### config.mk
export PLATFORM = asap7
export DESIGN_NAME = seg7_scan_ctrl
export DESIGN_NICKNAME = d
export VERILOG_FILES = /design/src/rtl/seg7_pkg.sv /design/src/rtl/hex2seg_dec.sv /design/src/rtl/seg7_scan_ctrl.sv
export SDC_FILE = /design/constraint.sdc
export NUM_CORES = 1
export LEC_CHECK = 0
export BUFFER_PORTS_ARGS = -buffer_cell BUFx2_ASAP7_75t_R
export CORE_MARGIN = 2.5
export CORE_UTILIZATION = 35
export CORNER = WC
export DETAILED_ROUTE_END_ITERATION = 6
export PLACE_DENSITY = 0.6
export REMOVE_ABC_BUFFERS = 1
export SYNTH_ARGS = -nofsm -noshare
export SYNTH_HDL_FRONTEND = slang
export SYNTH_HIERARCHICAL = 1
export SYNTH_MINIMUM_KEEP_SIZE = 0
export SYNTH_SLANG_ARGS = --single-unit
### constraint.sdc
# times in ps, capacitances in fF
create_clock -name clk -period 1730 [get_ports clk]
set_input_delay 259.5 -clock clk [delete_from_list [all_inputs] [get_ports clk]]
set_output_delay 259.5 -clock clk [all_outputs]
set_load 1 [all_outputs]
### src/rtl/seg7_pkg.sv
// Shared types and the hex-to-segment table for the 7-segment scan controller.
package seg7_pkg;

  typedef logic [6:0] seg7_t;

  localparam seg7_t SEG_OFF = 7'h7F;

  // Active-low segment code, bit 0 = segment a.
  function automatic seg7_t hex2seg(input logic [3:0] nib);
    case (nib)
      4'h0:    return 7'h40;
      4'h1:    return 7'h79;
      4'h2:    return 7'h24;
      4'h3:    return 7'h30;
      4'h4:    return 7'h19;
      4'h5:    return 7'h12;
      4'h6:    return 7'h02;
      4'h7:    return 7'h78;
      4'h8:    return 7'h00;
      4'h9:    return 7'h10;
      4'hA:    return 7'h08;
      4'hB:    return 7'h03;
      4'hC:    return 7'h46;
      4'hD:    return 7'h21;
      4'hE:    return 7'h06;
      default: return 7'h0E;
    endcase
  endfunction

endpackage

### src/rtl/hex2seg_dec.sv
// Combinational 4-bit hex to active-low 7-segment decoder for the selected digit.
module hex2seg_dec
  import seg7_pkg::*;
(
  input  logic [3:0] nib_i,
  output seg7_t      seg_o
);

  assign seg_o = hex2seg(nib_i);

endmodule

### src/rtl/seg7_scan_ctrl.sv
// Multiplexed 7-segment scan controller with frame-synchronous double buffering.
// Define SEG7_SCAN_BLINK_EN to build the frame-based blink counter.
module seg7_scan_ctrl
  import seg7_pkg::*;
#(
  parameter int NDIG     = 8,
  parameter int SCAN_DIV = 131072,
  parameter int BLINK_W  = 5
) (
  input  logic              clk,
  input  logic              clr_n,
  input  logic              load,
  input  logic [4*NDIG-1:0] value,
  input  logic [NDIG-1:0]   dp_in,
  input  logic [NDIG-1:0]   blank_in,
  input  logic              lz_en,
  input  logic [NDIG-1:0]   blink_mask,
  output logic [6:0]        a2g,
  output logic [NDIG-1:0]   an,
  output logic              dp,
  output logic              upd_done
);

  localparam int IDX_W = $clog2(NDIG);
  localparam int PRE_W = $clog2(SCAN_DIV);
  localparam logic [IDX_W-1:0] IDX_LAST = IDX_W'(NDIG - 1);
  localparam logic [PRE_W-1:0] PRE_LAST = PRE_W'(SCAN_DIV - 1);

  logic [PRE_W-1:0]  presc_q, presc_d;
  logic [IDX_W-1:0]  idx_q, idx_d;
  logic              tick, frame_end;
  logic              pend_q, pend_d;
  logic              upd_q, upd_d;
  logic [4*NDIG-1:0] pend_val_q, act_val_q;
  logic [NDIG-1:0]   pend_dp_q, pend_blank_q, act_dp_q, act_blank_q;
  logic [NDIG-1:0]   an_q, an_d;
  seg7_t             a2g_q, a2g_d;
  logic              dp_q, dp_d;

  logic [3:0]        nib [NDIG];
  logic [3:0]        sel_nib;
  seg7_t             dec_seg;
  logic [NDIG-1:0]   supp_vec, blink_vec, dark_vec;
  logic              zrun;

  assign tick      = (presc_q == PRE_LAST);
  assign frame_end = tick && (idx_q == IDX_LAST);

  for (genvar gi = 0; gi < NDIG; gi++) begin : g_dig
    assign nib[gi]      = act_val_q[4*gi +: 4];
    assign dark_vec[gi] = act_blank_q[gi] | supp_vec[gi] | blink_vec[gi];
  end

  // Walk down from the most significant digit; digit 0 is never suppressed.
  always_comb begin
    supp_vec = '0;
    zrun     = 1'b1;
    for (int i = NDIG - 1; i >= 1; i--) begin
      zrun        = zrun & (nib[i] == 4'h0);
      supp_vec[i] = lz_en & zrun;
    end
  end

`ifdef SEG7_SCAN_BLINK_EN
  logic [BLINK_W:0] blink_q, blink_d;

  assign blink_d   = frame_end ? blink_q + 1'b1 : blink_q;
  assign blink_vec = blink_mask & {NDIG{blink_q[BLINK_W]}};

  always_ff @(posedge clk or negedge clr_n) begin
    if (!clr_n) blink_q <= '0;
    else        blink_q <= blink_d;
  end
`else
  logic unused_blink;

  assign unused_blink = (^blink_mask) ^ (BLINK_W > 0);
  assign blink_vec    = '0;
`endif

  assign sel_nib = nib[idx_q];

  hex2seg_dec u_dec (
    .nib_i (sel_nib),
    .seg_o (dec_seg)
  );

  always_comb begin
    presc_d = tick ? '0 : presc_q + 1'b1;
    idx_d   = idx_q;
    if (tick) idx_d = (idx_q == IDX_LAST) ? '0 : idx_q + 1'b1;
    // A load on the boundary cycle re-arms pending with the new data.
    pend_d  = load | (pend_q & ~frame_end);
    upd_d   = frame_end & pend_q;
    an_d    = ~(NDIG'(1) << idx_q);
    a2g_d   = dark_vec[idx_q] ? SEG_OFF : dec_seg;
    dp_d    = ~act_dp_q[idx_q];
  end

  always_ff @(posedge clk or negedge clr_n) begin
    if (!clr_n) begin
      presc_q      <= '0;
      idx_q        <= '0;
      pend_q       <= 1'b0;
      upd_q        <= 1'b0;
      pend_val_q   <= '0;
      pend_dp_q    <= '0;
      pend_blank_q <= '0;
      act_val_q    <= '0;
      act_dp_q     <= '0;
      act_blank_q  <= '0;
      an_q         <= '1;
      a2g_q        <= SEG_OFF;
      dp_q         <= 1'b1;
    end else begin
      presc_q <= presc_d;
      idx_q   <= idx_d;
      pend_q  <= pend_d;
      upd_q   <= upd_d;
      an_q    <= an_d;
      a2g_q   <= a2g_d;
      dp_q    <= dp_d;
      if (load) begin
        pend_val_q   <= value;
        pend_dp_q    <= dp_in;
        pend_blank_q <= blank_in;
      end
      if (frame_end && pend_q) begin
        act_val_q   <= pend_val_q;
        act_dp_q    <= pend_dp_q;
        act_blank_q <= pend_blank_q;
      end
    end
  end

  assign a2g      = a2g_q;
  assign an       = an_q;
  assign dp       = dp_q;
  assign upd_done = upd_q;

endmodule

After elaboration in Yosys (flattened, before gate mapping)

Memories as Yosys holds them, arrays and structs flattened.
Cells that the tools add are included.

Flip-flop bits (word level): 134
Memory bits (read-only): 112
Bits in latches: 0
RAM bits: 0
Word-level logic and storage cells: 67
Output and inout port bits: 17
Memories kept: 1

Memory list:

| name             | words | bits a word | read ports | clocked after memory_dff | write ports | RTL line       | text |
|---|---|---|---|---|---|---|---|
| (name not given) | 16    | 7           | 1          | 0                        | 0           | seg7_pkg.sv:10 | `case (nib)` |

$mul: 0
Magnitude comparators: 2
Shift-type cells: 1
Bitwise operators: 27
Add/sub/neg operators: 2
Eq/ne operators: 2
Div/mod/pow operators: 0
Reductions and logical operators: 9
Muxes and demuxes: 10

Operator list:

| cell                                                      | count |
|---|---|
| logical NOT 4 bit                                         | 7 |
| adder 17 x 1 -> 17 bit (second input constant)            | 1 |
| equality test 17 bit (second input constant)              | 1 |
| two-way mux 17 bit                                        | 1 |
| AND 1 bit                                                 | 15 |
| binary-select mux 4 bit (select 3 bit)                    | 1 |
| two-way mux 4 bit                                         | 2 |
| NOT 8 bit                                                 | 1 |
| bitwise OR 1 bit                                          | 8 |
| left shift 1 x 3 -> 8 bit (first input constant)          | 1 |
| two-way mux 7 bit                                         | 1 |
| binary-select mux 1 bit (select 3 bit)                    | 2 |
| greater-or-equal comparator 4 bit (second input constant) | 1 |
| < comparator 3 x 4 -> 1 bit (second input constant)       | 1 |
| NOT 3 -> 4 bit                                            | 1 |
| adder 3 x 1 -> 3 bit (second input constant)              | 1 |
| equality test 3 bit (second input constant)               | 1 |
| two-way mux 3 bit                                         | 1 |
| logical AND 1 bit                                         | 2 |
| two-way mux 1 bit                                         | 2 |
| NOT 1 bit                                                 | 2 |

Depth between registers and ports, before layout

Gate-level depths: netlist (run 1).

Depth in word-level cells: 12
Mapped depth: 15
Gate-level depth less buffers: 12

Modules after synthesis

The synthesis (run 1) kept the hierarchy.

Modules (own cells, without submodules):

| module         | seq. area each (sq um) | area each (sq um) | cells each | instances |
|---|---|---|---|---|
| seg7_scan_ctrl | 50.797                 | 89.871            | 543        | 1 |
| hex2seg_dec    | 0.000                  | 3.791             | 35         | 1 |

Least setup slack after synthesis (run 1)

OpenSTA, ideal clock, no wires.

Kind: reg-to-reg
Start point: register idx_q[1]
End point: register a2g_q[0] (netlist: a2g[0])
Cell stages (with the launch flop): 16
Slack: 1115.0 ps
Arrival: 602.6 ps
Required time: 1717.6 ps
Cells stage by stage: DFFASRHQNx1 BUFx2 INVx1 BUFx2 NAND2x1 OA22x2 OA211x2 NOR2x1 BUFx6f INVx4 AND2x4 AO32x1 AO21x2 INVx1 AND5x1 NAND2x1

Longest elaborated chain between the ends: 6
Elaborated cells between the ends (all ways): 8
Classes of those cells: 6 x mux; 1 x bitwise; 1 x memory

RTL lines:

| what                                                  | RTL line              | text |
|---|---|---|
| start, declared                                       | seg7_scan_ctrl.sv:30  | `logic [IDX_W-1:0] idx_q, idx_d;` |
| start signal, assigned                                | seg7_scan_ctrl.sv:117 | `idx_q <= idx_d;` |
| NOT 3 -> 4 bit (implied by the code)                  | seg7_scan_ctrl.sv:81  | `assign sel_nib = nib[idx_q];` |
| binary-select mux 4 bit (select 3 bit)                | seg7_scan_ctrl.sv:81  |  |
| two-way mux 4 bit (implied by the code) (2 in series) | seg7_scan_ctrl.sv:81  |  |
| net sel_nib[0]                                        | seg7_scan_ctrl.sv:41  | `logic [3:0] sel_nib;` |
| memory (16 x 7 bit)                                   | -                     |  |
| net dec_seg[0]                                        | seg7_scan_ctrl.sv:42  | `seg7_t dec_seg;` |
| two-way mux 7 bit                                     | seg7_scan_ctrl.sv:96  | `a2g_d = dark_vec[idx_q] ? SEG_OFF : dec_seg;` |
| net a2g_d[0]                                          | seg7_scan_ctrl.sv:37  | `seg7_t a2g_q, a2g_d;` |
| end signal, assigned                                  | seg7_scan_ctrl.sv:121 | `a2g_q <= a2g_d;` |
| end, declared                                         | seg7_scan_ctrl.sv:37  |  |

The timed path passes the listed nets, and every way through them passes these cells. The select of a mux whose other input is x is not followed.
A chain may end at the register's enable or synchronous reset.

Worst setup path in the final report (run 1)

Start point: register presc_q[0]
End point: register act_val_q[6]

Longest elaborated chain between the ends: 3

RTL lines:

| what                   | RTL line              | text |
|---|---|---|
| start, declared        | seg7_scan_ctrl.sv:29  | `logic [PRE_W-1:0] presc_q, presc_d;` |
| start signal, assigned | seg7_scan_ctrl.sv:116 | `presc_q <= presc_d;` |
| equality test 17 bit   | seg7_scan_ctrl.sv:46  | `assign tick = (presc_q == PRE_LAST);` |
| logical AND 1 bit      | seg7_scan_ctrl.sv:47  | `assign frame_end = tick && (idx_q == IDX_LAST);` |
| logical AND 1 bit      | seg7_scan_ctrl.sv:128 | `if (frame_end && pend_q) begin` |
| end signal, assigned   | seg7_scan_ctrl.sv:129 | `act_val_q <= pend_val_q;` |
| end, declared          | seg7_scan_ctrl.sv:34  | `logic [4*NDIG-1:0] pend_val_q, act_val_q;` |

Every way passes these cells.

==> results of run 1 <==
## per-layer routing
layer  track usage, %  vias up
M5              2.178        0
M6                  0        0
M3              8.229      227
M2              11.06     3292
M1                  -     2207
M4              2.245       54
M7                  0        -
## worst paths after layout
check,startpoint,end,slack [ps],depth (start not counted)
hold / removal,pend_val_q[0],act_val_q[0],78,1
hold reg to reg,pend_val_q[0],act_val_q[0],78,1
setup / recovery,presc_q[0],act_val_q[6],913,7
min in group asynchronous,clr_n,pend_blank_q[3],143,1
max in group asynchronous,clr_n,an[4],1238,2
setup reg to reg,presc_q[0],act_val_q[6],913,7
## cell usage after synthesis (4+ instances only)
library cell	number	share of area, %
DFFASRHQNx1	134	54
AO21x1	62	5.8
OA21x2	55	6.0
NOR2x1	54	5.0
AOI21x1	51	6.4
INVx1	36	1.7
BUFx2	31	2.4
AND2x2	19	1.8
OR3x1	16	1.5
NAND2x1	14	1.3
OAI21x1	13	1.6
XOR2x2	12	2.1
AND4x1	9	0.98
AND5x1	9	1.1
AND3x1	8	0.75
OR2x2	8	0.75
BUFx3	5	0.47
OR4x1	4	0.44
## flip-flops by register name, indices dropped and copies added, names as in the netlist, 7 cells and up
name	cells
act_val_q	32
pend_val_q	32
a2g	7
pend_blank_q	8
pend_dp_q	8
act_dp_q	8
presc_q	17
act_blank_q	8
an	8
## logic make-up after synthesis
logic type	Yosys count
other	1
adders and majority gates	1
AOI/OAI and AO/OA	199
buffers and inverters	81
DFF	134
and+or+nand+nor	148
xor gates and xnor gates	14
## per-stage QoR
step           area [µm²]   power (W)
2_1_floorplan       95.70  0.00005892
3_3_place_gp        104.8  0.00006365
3_5_place_dp        104.8  0.00006369
4_1_cts             109.9   0.0001338
5_1_grt             109.9   0.0001373
6_report            109.9   0.0001327
## critical path: stages (launching register included)
cell and delay [ps]:
DFFASRHQNx1 116, OR5x1 102, OR4x1 85, OR4x1 64
BUFx3 84, NOR2x2 126, BUFx2 150, AOI21x1 36
## final cells by class
class | instances | share of cell area (%)
Timing Repair Buffer | 75 | 5.106
Inverter | 39 | 1.671
Clock buffer | 20 | 3.475
Tie cell | 134 | 5.332
Clock inverter | 12 | 1.233
Sequential cell | 134 | 46.21
Tap cell | 118 | 3.130
Multi-Input combinational cell | 362 | 33.85
## power groups by stage
stage	combinational [W]	clock, W	sequential (W)
2_1_floorplan	0.00000557	0	0.0000533
3_3_place_gp	0.00000989	0	0.0000538
3_5_place_dp	0.00000995	0	0.0000537
4_1_cts	0.00000999	0.0000711	0.0000527
5_1_grt	0.0000107	0.0000738	0.0000528
6_report	0.00000995	0.0000701	0.0000526
==> flow_summary_export.csv, run 1 <==
group,metric,value,unit
drt,routedWlPerCell,2.007,µm
pwr,seqPwrFrac,39.7,%
layout,final_cell_mix,"DFFASRHQNx1 (134), TIEHIx1 (134), BUFx2 (71)",
floorplan,die-height,21.36,µm
drt,totalWireLength,1.794,mm
placed_design,place_inst,862,
drt,wl_m3,799,µm
status,outcome,"finished clean",
floorplan,die_width,21.36,µm
pwr,swShare,29.32,%
worst_setup_path,worstSetupStartpointType,"flop",
clock_network,hold_buffers,0,
clock_network,ctsResizeCount,0,
layout,diodes,0,
pwr,p_int,0.00009262,W
layout,multi_input_area,37.21,µm²
sta,setup_viol,0,
yosys,avgSynthCellArea,0.1620,µm²
pwr,leakagePower,1151,nW
yosys,synth_cell_types,42,
clock_network,cts.sinks,134,
global_route,grt.total_usage,4.780,%
sta,hold_slack,78.05,ps
yosys,synth-main-ff-cell,"DFFASRHQNx1",
drt,ant_nets,0,
drt,drt_iter0_markers,123,
global_route,grt_max_degree,90,
yosys,yosys_warnings,33,
worst_setup_path,critPathArrivalTime,926,ps
pwr,p_comb_share,7.5,%
floorplan,start_util,36.05,%
placed_design,hpwl,1.254,mm
layout,num-fill-cells,1325,
drt,routed.top_layer,"M5",
layout,instances_no_fill,894,
sta,slew_headroom,3.115,%
global_route,globalRoute.totalOverflow,0,
sta,finalCritPeriodShare,47.25,%
clock_network,htreeDepth,4,
floorplan,ioPinCount,77,
floorplan,core_area,259.8,µm²
worst_setup_path,cp_max_fo,54,
sta,hold_viol,0,
sta,rsz0062_at_grt,"false",
drt,wl_m2,745,µm
pwr,peakVddDrop,539.4,µV
yosys,synthXorXnorAreaFrac,2.397,%
drt,routed_via_density,6.465,
flow_run,max-cap-violations,0,
layout,drive_above_1_share,28.61,%
global_route,grt_pass1_vias,5175,
clock_network,clockBufferDepth,2,
yosys,synthArstFlopShare,100.0,%
global_route,grt_pass1_wl,2.803,mm
layout,regArea,50.80,µm²
yosys,ys_seq_area_share,54.23,%
pwr,pwr_density_cell,1207,mW/mm²
layout,fin_nets,823,
sta,period_minus_slack,817.5,ps
floorplan,placementRows,59,
clock_network,numCtsBuffers,17,
layout,postLayoutCoreUtil,42.32,%
drt,drc_errors,0,
yosys,synthesis.area,93.66,µm²
sta,tightest_slew,310.0,ps
placed_design,gp_routability_congestion,0.5432,
placed_design,post-place-ws,929.0,ps
layout,area_growth,17.37,%
yosys,ys_ff_latch,134,
sta,drv_slew,0,
sta,worst_slack,912.5,ps
pwr,p_clk_share,52.8,%
clock_network,path_clk_slew,24,ps
min_path,hp-class,"reg -> reg",
yosys,synth_comb_area_leader,"compound AO/OA/AOI/OAI gates",
yosys,synthAdderAreaFrac,0.1401,%
yosys,synth_compound_area_share,22.48,%
drt,vias,5780,
yosys,synthSimpleGateAreaFrac,14.71,%
sta,fin_setup_tns,0,ps
pwr,p_sw,0.00003890,W
worst_setup_path,crit_path_end_kind,"flop",
clock_network,clock_latency,125,ps
clock_network,cts-root-buf,"BUFx4",
worst_setup_path,worstSetupPathType,"reg -> reg",
drt,wl_m4,154,µm
drt,first_pass_iters,4,
clock_network,cts_tree,"done",
sta,max_freq,1223,MHz
worst_setup_path,required,1838,ps
placed_design,port_buffers,68,
floorplan,fp.dieArea,456.2,µm²
sta,final.setup_skew,9.030,ps
clock_network,cts_setup_buffers,0,
yosys,synthCells,578,
(Power assumes the default switching activity.)
==> run 2: changes to the inputs <==
ABC_AREA = 1   (was default)
PLACE_DENSITY = 0.62   (was 0.6)
clock period = 700 ps   (was 1730 ps; I/O delays follow)
==> flow_summary_export.csv, run 2 <==
group,metric,value,unit
status,outcome,"finished clean",
global_route,grt.total_usage,4.751,%
global_route,globalRoute.totalOverflow,0,
clock_network,clock_latency,124,ps
drt,routed_via_density,6.008,
clock_network,path_clk_slew,25,ps
layout,area_growth,17.16,%
placed_design,place_area,108.8,µm²
sta,slew_headroom,33.46,%
floorplan,ioPinCount,77,
yosys,yosys_warnings,33,
sta,finalCritPeriodShare,88.07,%
placed_design,hpwl,1.286,mm
clock_network,cts.sinks,134,
floorplan,start_util,36.10,%
worst_setup_path,required,783,ps
flow_run,max-cap-violations,0,
yosys,avgSynthCellArea,0.1571,µm²
layout,fin_nets,871,
drt,drc_errors,0,
sta,period_minus_slack,616.5,ps
pwr,leakagePower,1140,nW
global_route,grt_pass1_vias,5385,
worst_setup_path,crit_path_start,"idx_q[0]",
sta,fin_setup_tns,0,ps
clock_network,cts_setup_buffers,0,
min_path,hold_end,"pend_val_q[24]",
drt,vias,5660,
drt,totalWireLength,1.761,mm
yosys,synth_cell_types,36,
layout,diodes,0,
worst_setup_path,r2r_setup_slack,84,ps
clock_network,cts_tree,"done",
placed_design,port_buffers,68,
global_route,grt_pass1_wl,2.818,mm
floorplan,fp.dieArea,468.4,µm²
min_path,worstHoldPathCells,2,
pwr,peakVddDrop,1853,µV
yosys,synth_commonest_cells,"DFFASRHQNx1 (134), OAI21x1 (104), INVx1 (97)",
yosys,synth-main-ff-cell,"DFFASRHQNx1",
worst_setup_path,critPathArrivalTime,700,ps
yosys,synth_top_area_share,52.39,%
sta,rsz0062_at_grt,"false",
layout,postLayoutCoreUtil,42.30,%
sta,max_freq,1622,MHz
yosys,ys_ff_latch,134,
sta,setup_viol,0,
min_path,hp-class,"in -> reg",
floorplan,die-height,21.64,µm
yosys,synthCells,617,
yosys,ys_seq_area_share,52.39,%
yosys,synthArstFlopShare,100.0,%
yosys,synthesis.area,96.96,µm²
worst_setup_path,r2r-end,"a2g[3]",
sta,tightest_slew,212.9,ps
drt,ant_nets,0,
drt,routedWlPerCell,1.869,µm
yosys,synth.most_common_cell,"DFFASRHQNx1",
worst_setup_path,r2r-start,"idx_q[0]",
clock_network,clockBufferDepth,2,
yosys,ys_top_cells_by_area,"DFFASRHQNx1 (52%), OAI21x1 (13%), NOR2x1 (5.6%), AO21x1 (5.3%), INVx1 (4.4%)",
worst_setup_path,reg2reg_depth,12,
sta,hold_viol,0,
layout,final_area,113.6,µm²
yosys,synth.largest_area_cell,"DFFASRHQNx1",
sta,final.setup_skew,9.172,ps
sta,drv_slew,0,
drt,drt_iter0_markers,202,
floorplan,die_width,21.64,µm
clock_network,htreeDepth,4,
worst_setup_path,cp_max_fo,8,
floorplan,core_area,268.6,µm²
placed_design,gp_routability_congestion,0.5183,
worst_setup_path,crit_path_end_kind,"flop",
layout,drive_above_1_share,18.61,%
global_route,grt_max_degree,72,
drt,first_pass_iters,4,
min_path,hp-start,"value[24]",
layout,final_cell_mix,"DFFASRHQNx1 (134), TIEHIx1 (134), OAI21x1 (104)",
pwr,pwr_density_cell,2827,mW/mm²
layout,reg.largest.list,"act_val_q: 32 flops, pend_val_q: 32 flops, presc_q: 17 flops",
clock_network,cts-root-buf,"BUFx4",
worst_setup_path,worstSetupPathType,"reg -> reg",
worst_setup_path,worstSetupStartpointType,"flop",
floorplan,placementRows,60,
clock_network,numCtsBuffers,17,
run 2: changes by cell type after synthesis, moves of 11 or more:
cell,delta
OR3x1,-15
NAND3x1,+11
OAI21x1,+91
AND2x2,-11
INVx1,+61
OA21x2,-49
AOI21x1,-43
run 2: worst max path at each step:
stage                           to  slack, ps
floorplan           act_blank_q[0]       -114
global placement            a2g[3]         95
detailed placement          a2g[3]         90
CTS                         a2g[3]         86
global route                a2g[3]         61
finish                      a2g[3]         84
run 2: power by group:
part	internal (W)	switching, W	total [W]
sequential	0.000124	0.00000575	0.000130
clock	0.0000949	0.0000724	0.000167
combinational	0.00000933	0.0000139	0.0000239
run 2: kinds of logic (layout without fill, tap and decap cells):
group / after synthesis / in the layout / share of synthesized area, %
AO/OA/AOI/OAI: 199 / 199 / 22.66
buffers and inverters: 139 / 211 / 8.436
flip-flops: 134 / 134 / 52.39
AND/OR/NAND/NOR: 132 / 132 / 14.48
XOR/XNOR: 12 / 12 / 1.985
other: 1 / 134 / 0.04511
run 2: worst max-delay path, cell delays in order, from the launching register on:
cell and delay (ps):
DFFASRHQNx1 131, INVx1 45, NOR2x1 51, AO22x1 57, AO221x1 54, AO21x1 62
INVx2 40, AOI21x1 29, NAND2x1 25, NAND2x1 22, NAND2x2 17, INVx1 16
NAND3x1 24
run 2: per-layer routing:
| metal | share of wire (%) | vias up | wire [µm] | GRT usage (%) |
|---|---|---|---|---|
| M1 | - | 2238 | - | - |
| M2 | 40 | 3153 | 702 | 10.68 |
| M3 | 46 | 226 | 813 | 8.597 |
| M4 | 9.8 | 43 | 172 | 2.343 |
| M5 | 4.1 | 0 | 73 | 1.870 |
| M6 | 0 | 0 | 0 | 0 |
| M7 | 0 | - | 0 | 0 |
run 2: final cells by class:
type	count	area (µm²)
inverter	101	4.505
fill	1314	155.0
tie	134	5.861
clock inverter	10	0.8894
timing repair buffer	80	6.255
sequential	134	50.80
clock buffer	20	3.849
tap	120	3.499
multi-input combinational	343	37.94
run 2: through the flow:
step                hold WS (ps)  power [W]  setup slack [ps]  instances
floorplan                  62.16  0.0001441            -113.9        712
global placement           83.75  0.0001561             95.49        911
detailed placement         83.71  0.0001562             90.19        911
CTS                        5.525  0.0003236             85.96        941
global route              0.4430  0.0003319             60.72        942
finish                     8.017  0.0003211             83.53        942
run 2: repair_timing:
item / in CTS / in global routing
resized for setup: 0 / 0
hold buffers: 0 / 1
endpoints found under the hold margin: 0 / 3
==> run 3: changes to the inputs <==
SYNTH_HIERARCHICAL = default   (was 1)
SYNTH_MINIMUM_KEEP_SIZE = default   (was 0)
==> flow_summary_export.csv, run 3 <==
group,metric,value,unit
status,outcome,"finished clean",
drt,first_pass_iters,4,
drt,totalWireLength,1.735,mm
clock_network,clockBufferDepth,2,
sta,setup_viol,0,
layout,final_cell_mix,"DFFASRHQNx1 (134), TIEHIx1 (134), OAI21x1 (116)",
yosys,avgSynthCellArea,0.1597,µm²
drt,ant_nets,0,
floorplan,core_area,268.6,µm²
drt,routedWlPerCell,1.848,µm
worst_setup_path,worstSetupStartpointType,"flop",
clock_network,htreeDepth,4,
floorplan,ioPinCount,77,
drt,drt_iter0_markers,168,
floorplan,start_util,36.10,%
pwr,peakVddDrop,1839,µV
worst_setup_path,crit_path_end_kind,"flop",
worst_setup_path,critPathArrivalTime,693,ps
drt,vias,5689,
clock_network,numCtsBuffers,17,
clock_network,hold_buffers,0,
placed_design,gp_routability_congestion,0.5354,
sta,fin_setup_tns,0,ps
yosys,ys_ff_latch,134,
drt,routed_via_density,6.059,
placed_design,hpwl,1.264,mm
floorplan,die_width,21.64,µm
sta,period_minus_slack,607.1,ps
sta,hold_viol,0,
layout,diodes,0,
layout,reg.largest.list,"act_val_q: 32 flops, pend_val_q: 32 flops, presc_q: 17 flops",
clock_network,cts-root-buf,"BUFx4",
yosys,synthArstFlopShare,100.0,%
sta,hold_slack,8.011,ps
sta,rsz0062_at_grt,"false",
drt,wl_m2,740,µm
flow_run,max-cap-violations,0,
layout,drive_above_1_share,20.02,%
floorplan,placementRows,60,
clock_network,cts_setup_buffers,0,
global_route,grt.total_usage,4.679,%
yosys,synthCells,607,
worst_setup_path,cp_max_fo,12,
sta,final.setup_skew,9.686,ps
yosys,synth_top_area_share,52.40,%
clock_network,cts.sinks,134,
layout,regArea,50.80,µm²
worst_setup_path,worstSetupPathType,"reg -> reg",
drt,wl_m4,170,µm
layout,num-fill-cells,1345,
pwr,pwr_density_cell,2874,mW/mm²
yosys,yosys_warnings,1,
sta,finalCritPeriodShare,86.73,%
clock_network,clock_latency,125,ps
yosys,synth_commonest_cells,"DFFASRHQNx1 (134), OAI21x1 (116), INVx1 (84)",
yosys,synth.most_common_cell,"DFFASRHQNx1",
floorplan,die-height,21.64,µm
yosys,ys_top_cells_by_area,"DFFASRHQNx1 (52%), OAI21x1 (14%), NOR2x1 (5.2%), AO21x1 (5.1%), INVx1 (3.8%)",
global_route,grt_max_degree,80,
sta,drv_slew,0,
yosys,synth_cell_types,37,
clock_network,path_clk_slew,24,ps
pwr,p_total,0.0003280,W
placed_design,port_buffers,68,
yosys,synthesis.area,96.94,µm²
drt,wl_m3,775,µm
global_route,globalRoute.totalOverflow,0,
clock_network,ctsResizeCount,0,
worst_setup_path,required,786,ps
floorplan,fp.dieArea,468.4,µm²
pwr,leakagePower,1156,nW
sta,slew_headroom,12.93,%
clock_network,cts_tree,"done",
global_route,grt_pass1_wl,2.785,mm
yosys,synth.largest_area_cell,"DFFASRHQNx1",
min_path,hp-class,"in -> reg",
layout,fin_nets,867,
yosys,synth-main-ff-cell,"DFFASRHQNx1",
layout,area_growth,17.75,%
sta,tightest_slew,278.6,ps
sta,max_freq,1647,MHz
yosys,ys_seq_area_share,52.40,%
drt,drc_errors,0,
global_route,grt_pass1_vias,5349,
layout,multi_input_area,38.40,µm²
-- run 3: cell types whose count changed in the layout (fill, tap and decap cells not counted), sizes merged, moves of 3 or more --
cell   delta
NOR3      -3
AO221     -6
AND4      +3
OAI21    +12
NAND3     -9
NAND2     +8
AO21      -3
OAI22    +11
INV      -13
-- run 3: worst max-delay path, cell delays in order, from the launching register on --
cell and delay, ps:
DFFASRHQNx1 142, NAND2x2 64, INVx1 68, AO22x1 58, OAI21x1 18, NAND2x1 91, INVx1 54, NAND2x1 31
OAI21x1 19, NAND2x1 21
-- run 3: kinds of logic (layout without fill, tap and decap cells) --
group / after synthesis / in the layout / share of synthesized area, %
simple gates: 129 / 129 / 13.73
buf+inv: 122 / 201 / 7.941
compound gates: 210 / 210 / 24.06
flops: 134 / 134 / 52.40
other cells: 1 / 134 / 0.04512
xor+xnor: 11 / 11 / 1.820
-- run 3: worst paths after layout --
kind	startpoint	end	slack, ps	depth (start not counted)
worst max register to register	idx_q[1]	a2g[6]	93	9
max in group asynchronous	clr_n	pend_dp_q[3]	456	3
worst max-delay path	idx_q[1]	a2g[6]	93	9
worst min register to register	pend_val_q[29]	act_val_q[29]	77	1
min in group asynchronous	clr_n	pend_val_q[17]	12	2
worst min-delay path	value[20]	pend_val_q[20]	8	2
-- run 3: area by class of cell --
type,instances,share of cell area (%)
Clock inverter,9,0.8686
Multi-Input combinational cell,350,33.64
Sequential cell,134,44.50
Tie cell,134,5.135
Inverter,90,3.602
Tap cell,120,3.066
Timing Repair Buffer,80,5.480
Clock buffer,22,3.704
-- run 3: report_power, final --
part           internal [W]  total [W]  switching, W
Clock              0.000103   0.000174     0.0000717
Sequential         0.000124   0.000130    0.00000569
Combinational    0.00000938  0.0000239     0.0000138
Total              0.000236   0.000328     0.0000912
-- run 3: routing by layer --
metal  GRT usage (%)  part of all wire [%]  up-vias
M4             2.343                   9.8       44
M1                 -                     -     2231
M7                 0                     0        -
M5             1.551                   2.8        0
M6                 0                     0        0
M3             8.245                    45      221
M2             11.00                    43     3193
-- run 3: through the flow --
stage	instances	cell area [µm²]	utilization, %	worst slack, ps
after floorplan	708	99.17	-	-113.9
after CTS	937	114.0	42.45	94.43
after detailed placement	906	108.8	40.50	97.95
final	939	114.1	42.50	92.86
after global placement	906	108.8	40.50	108.0
after global routing	939	114.1	42.50	66.24
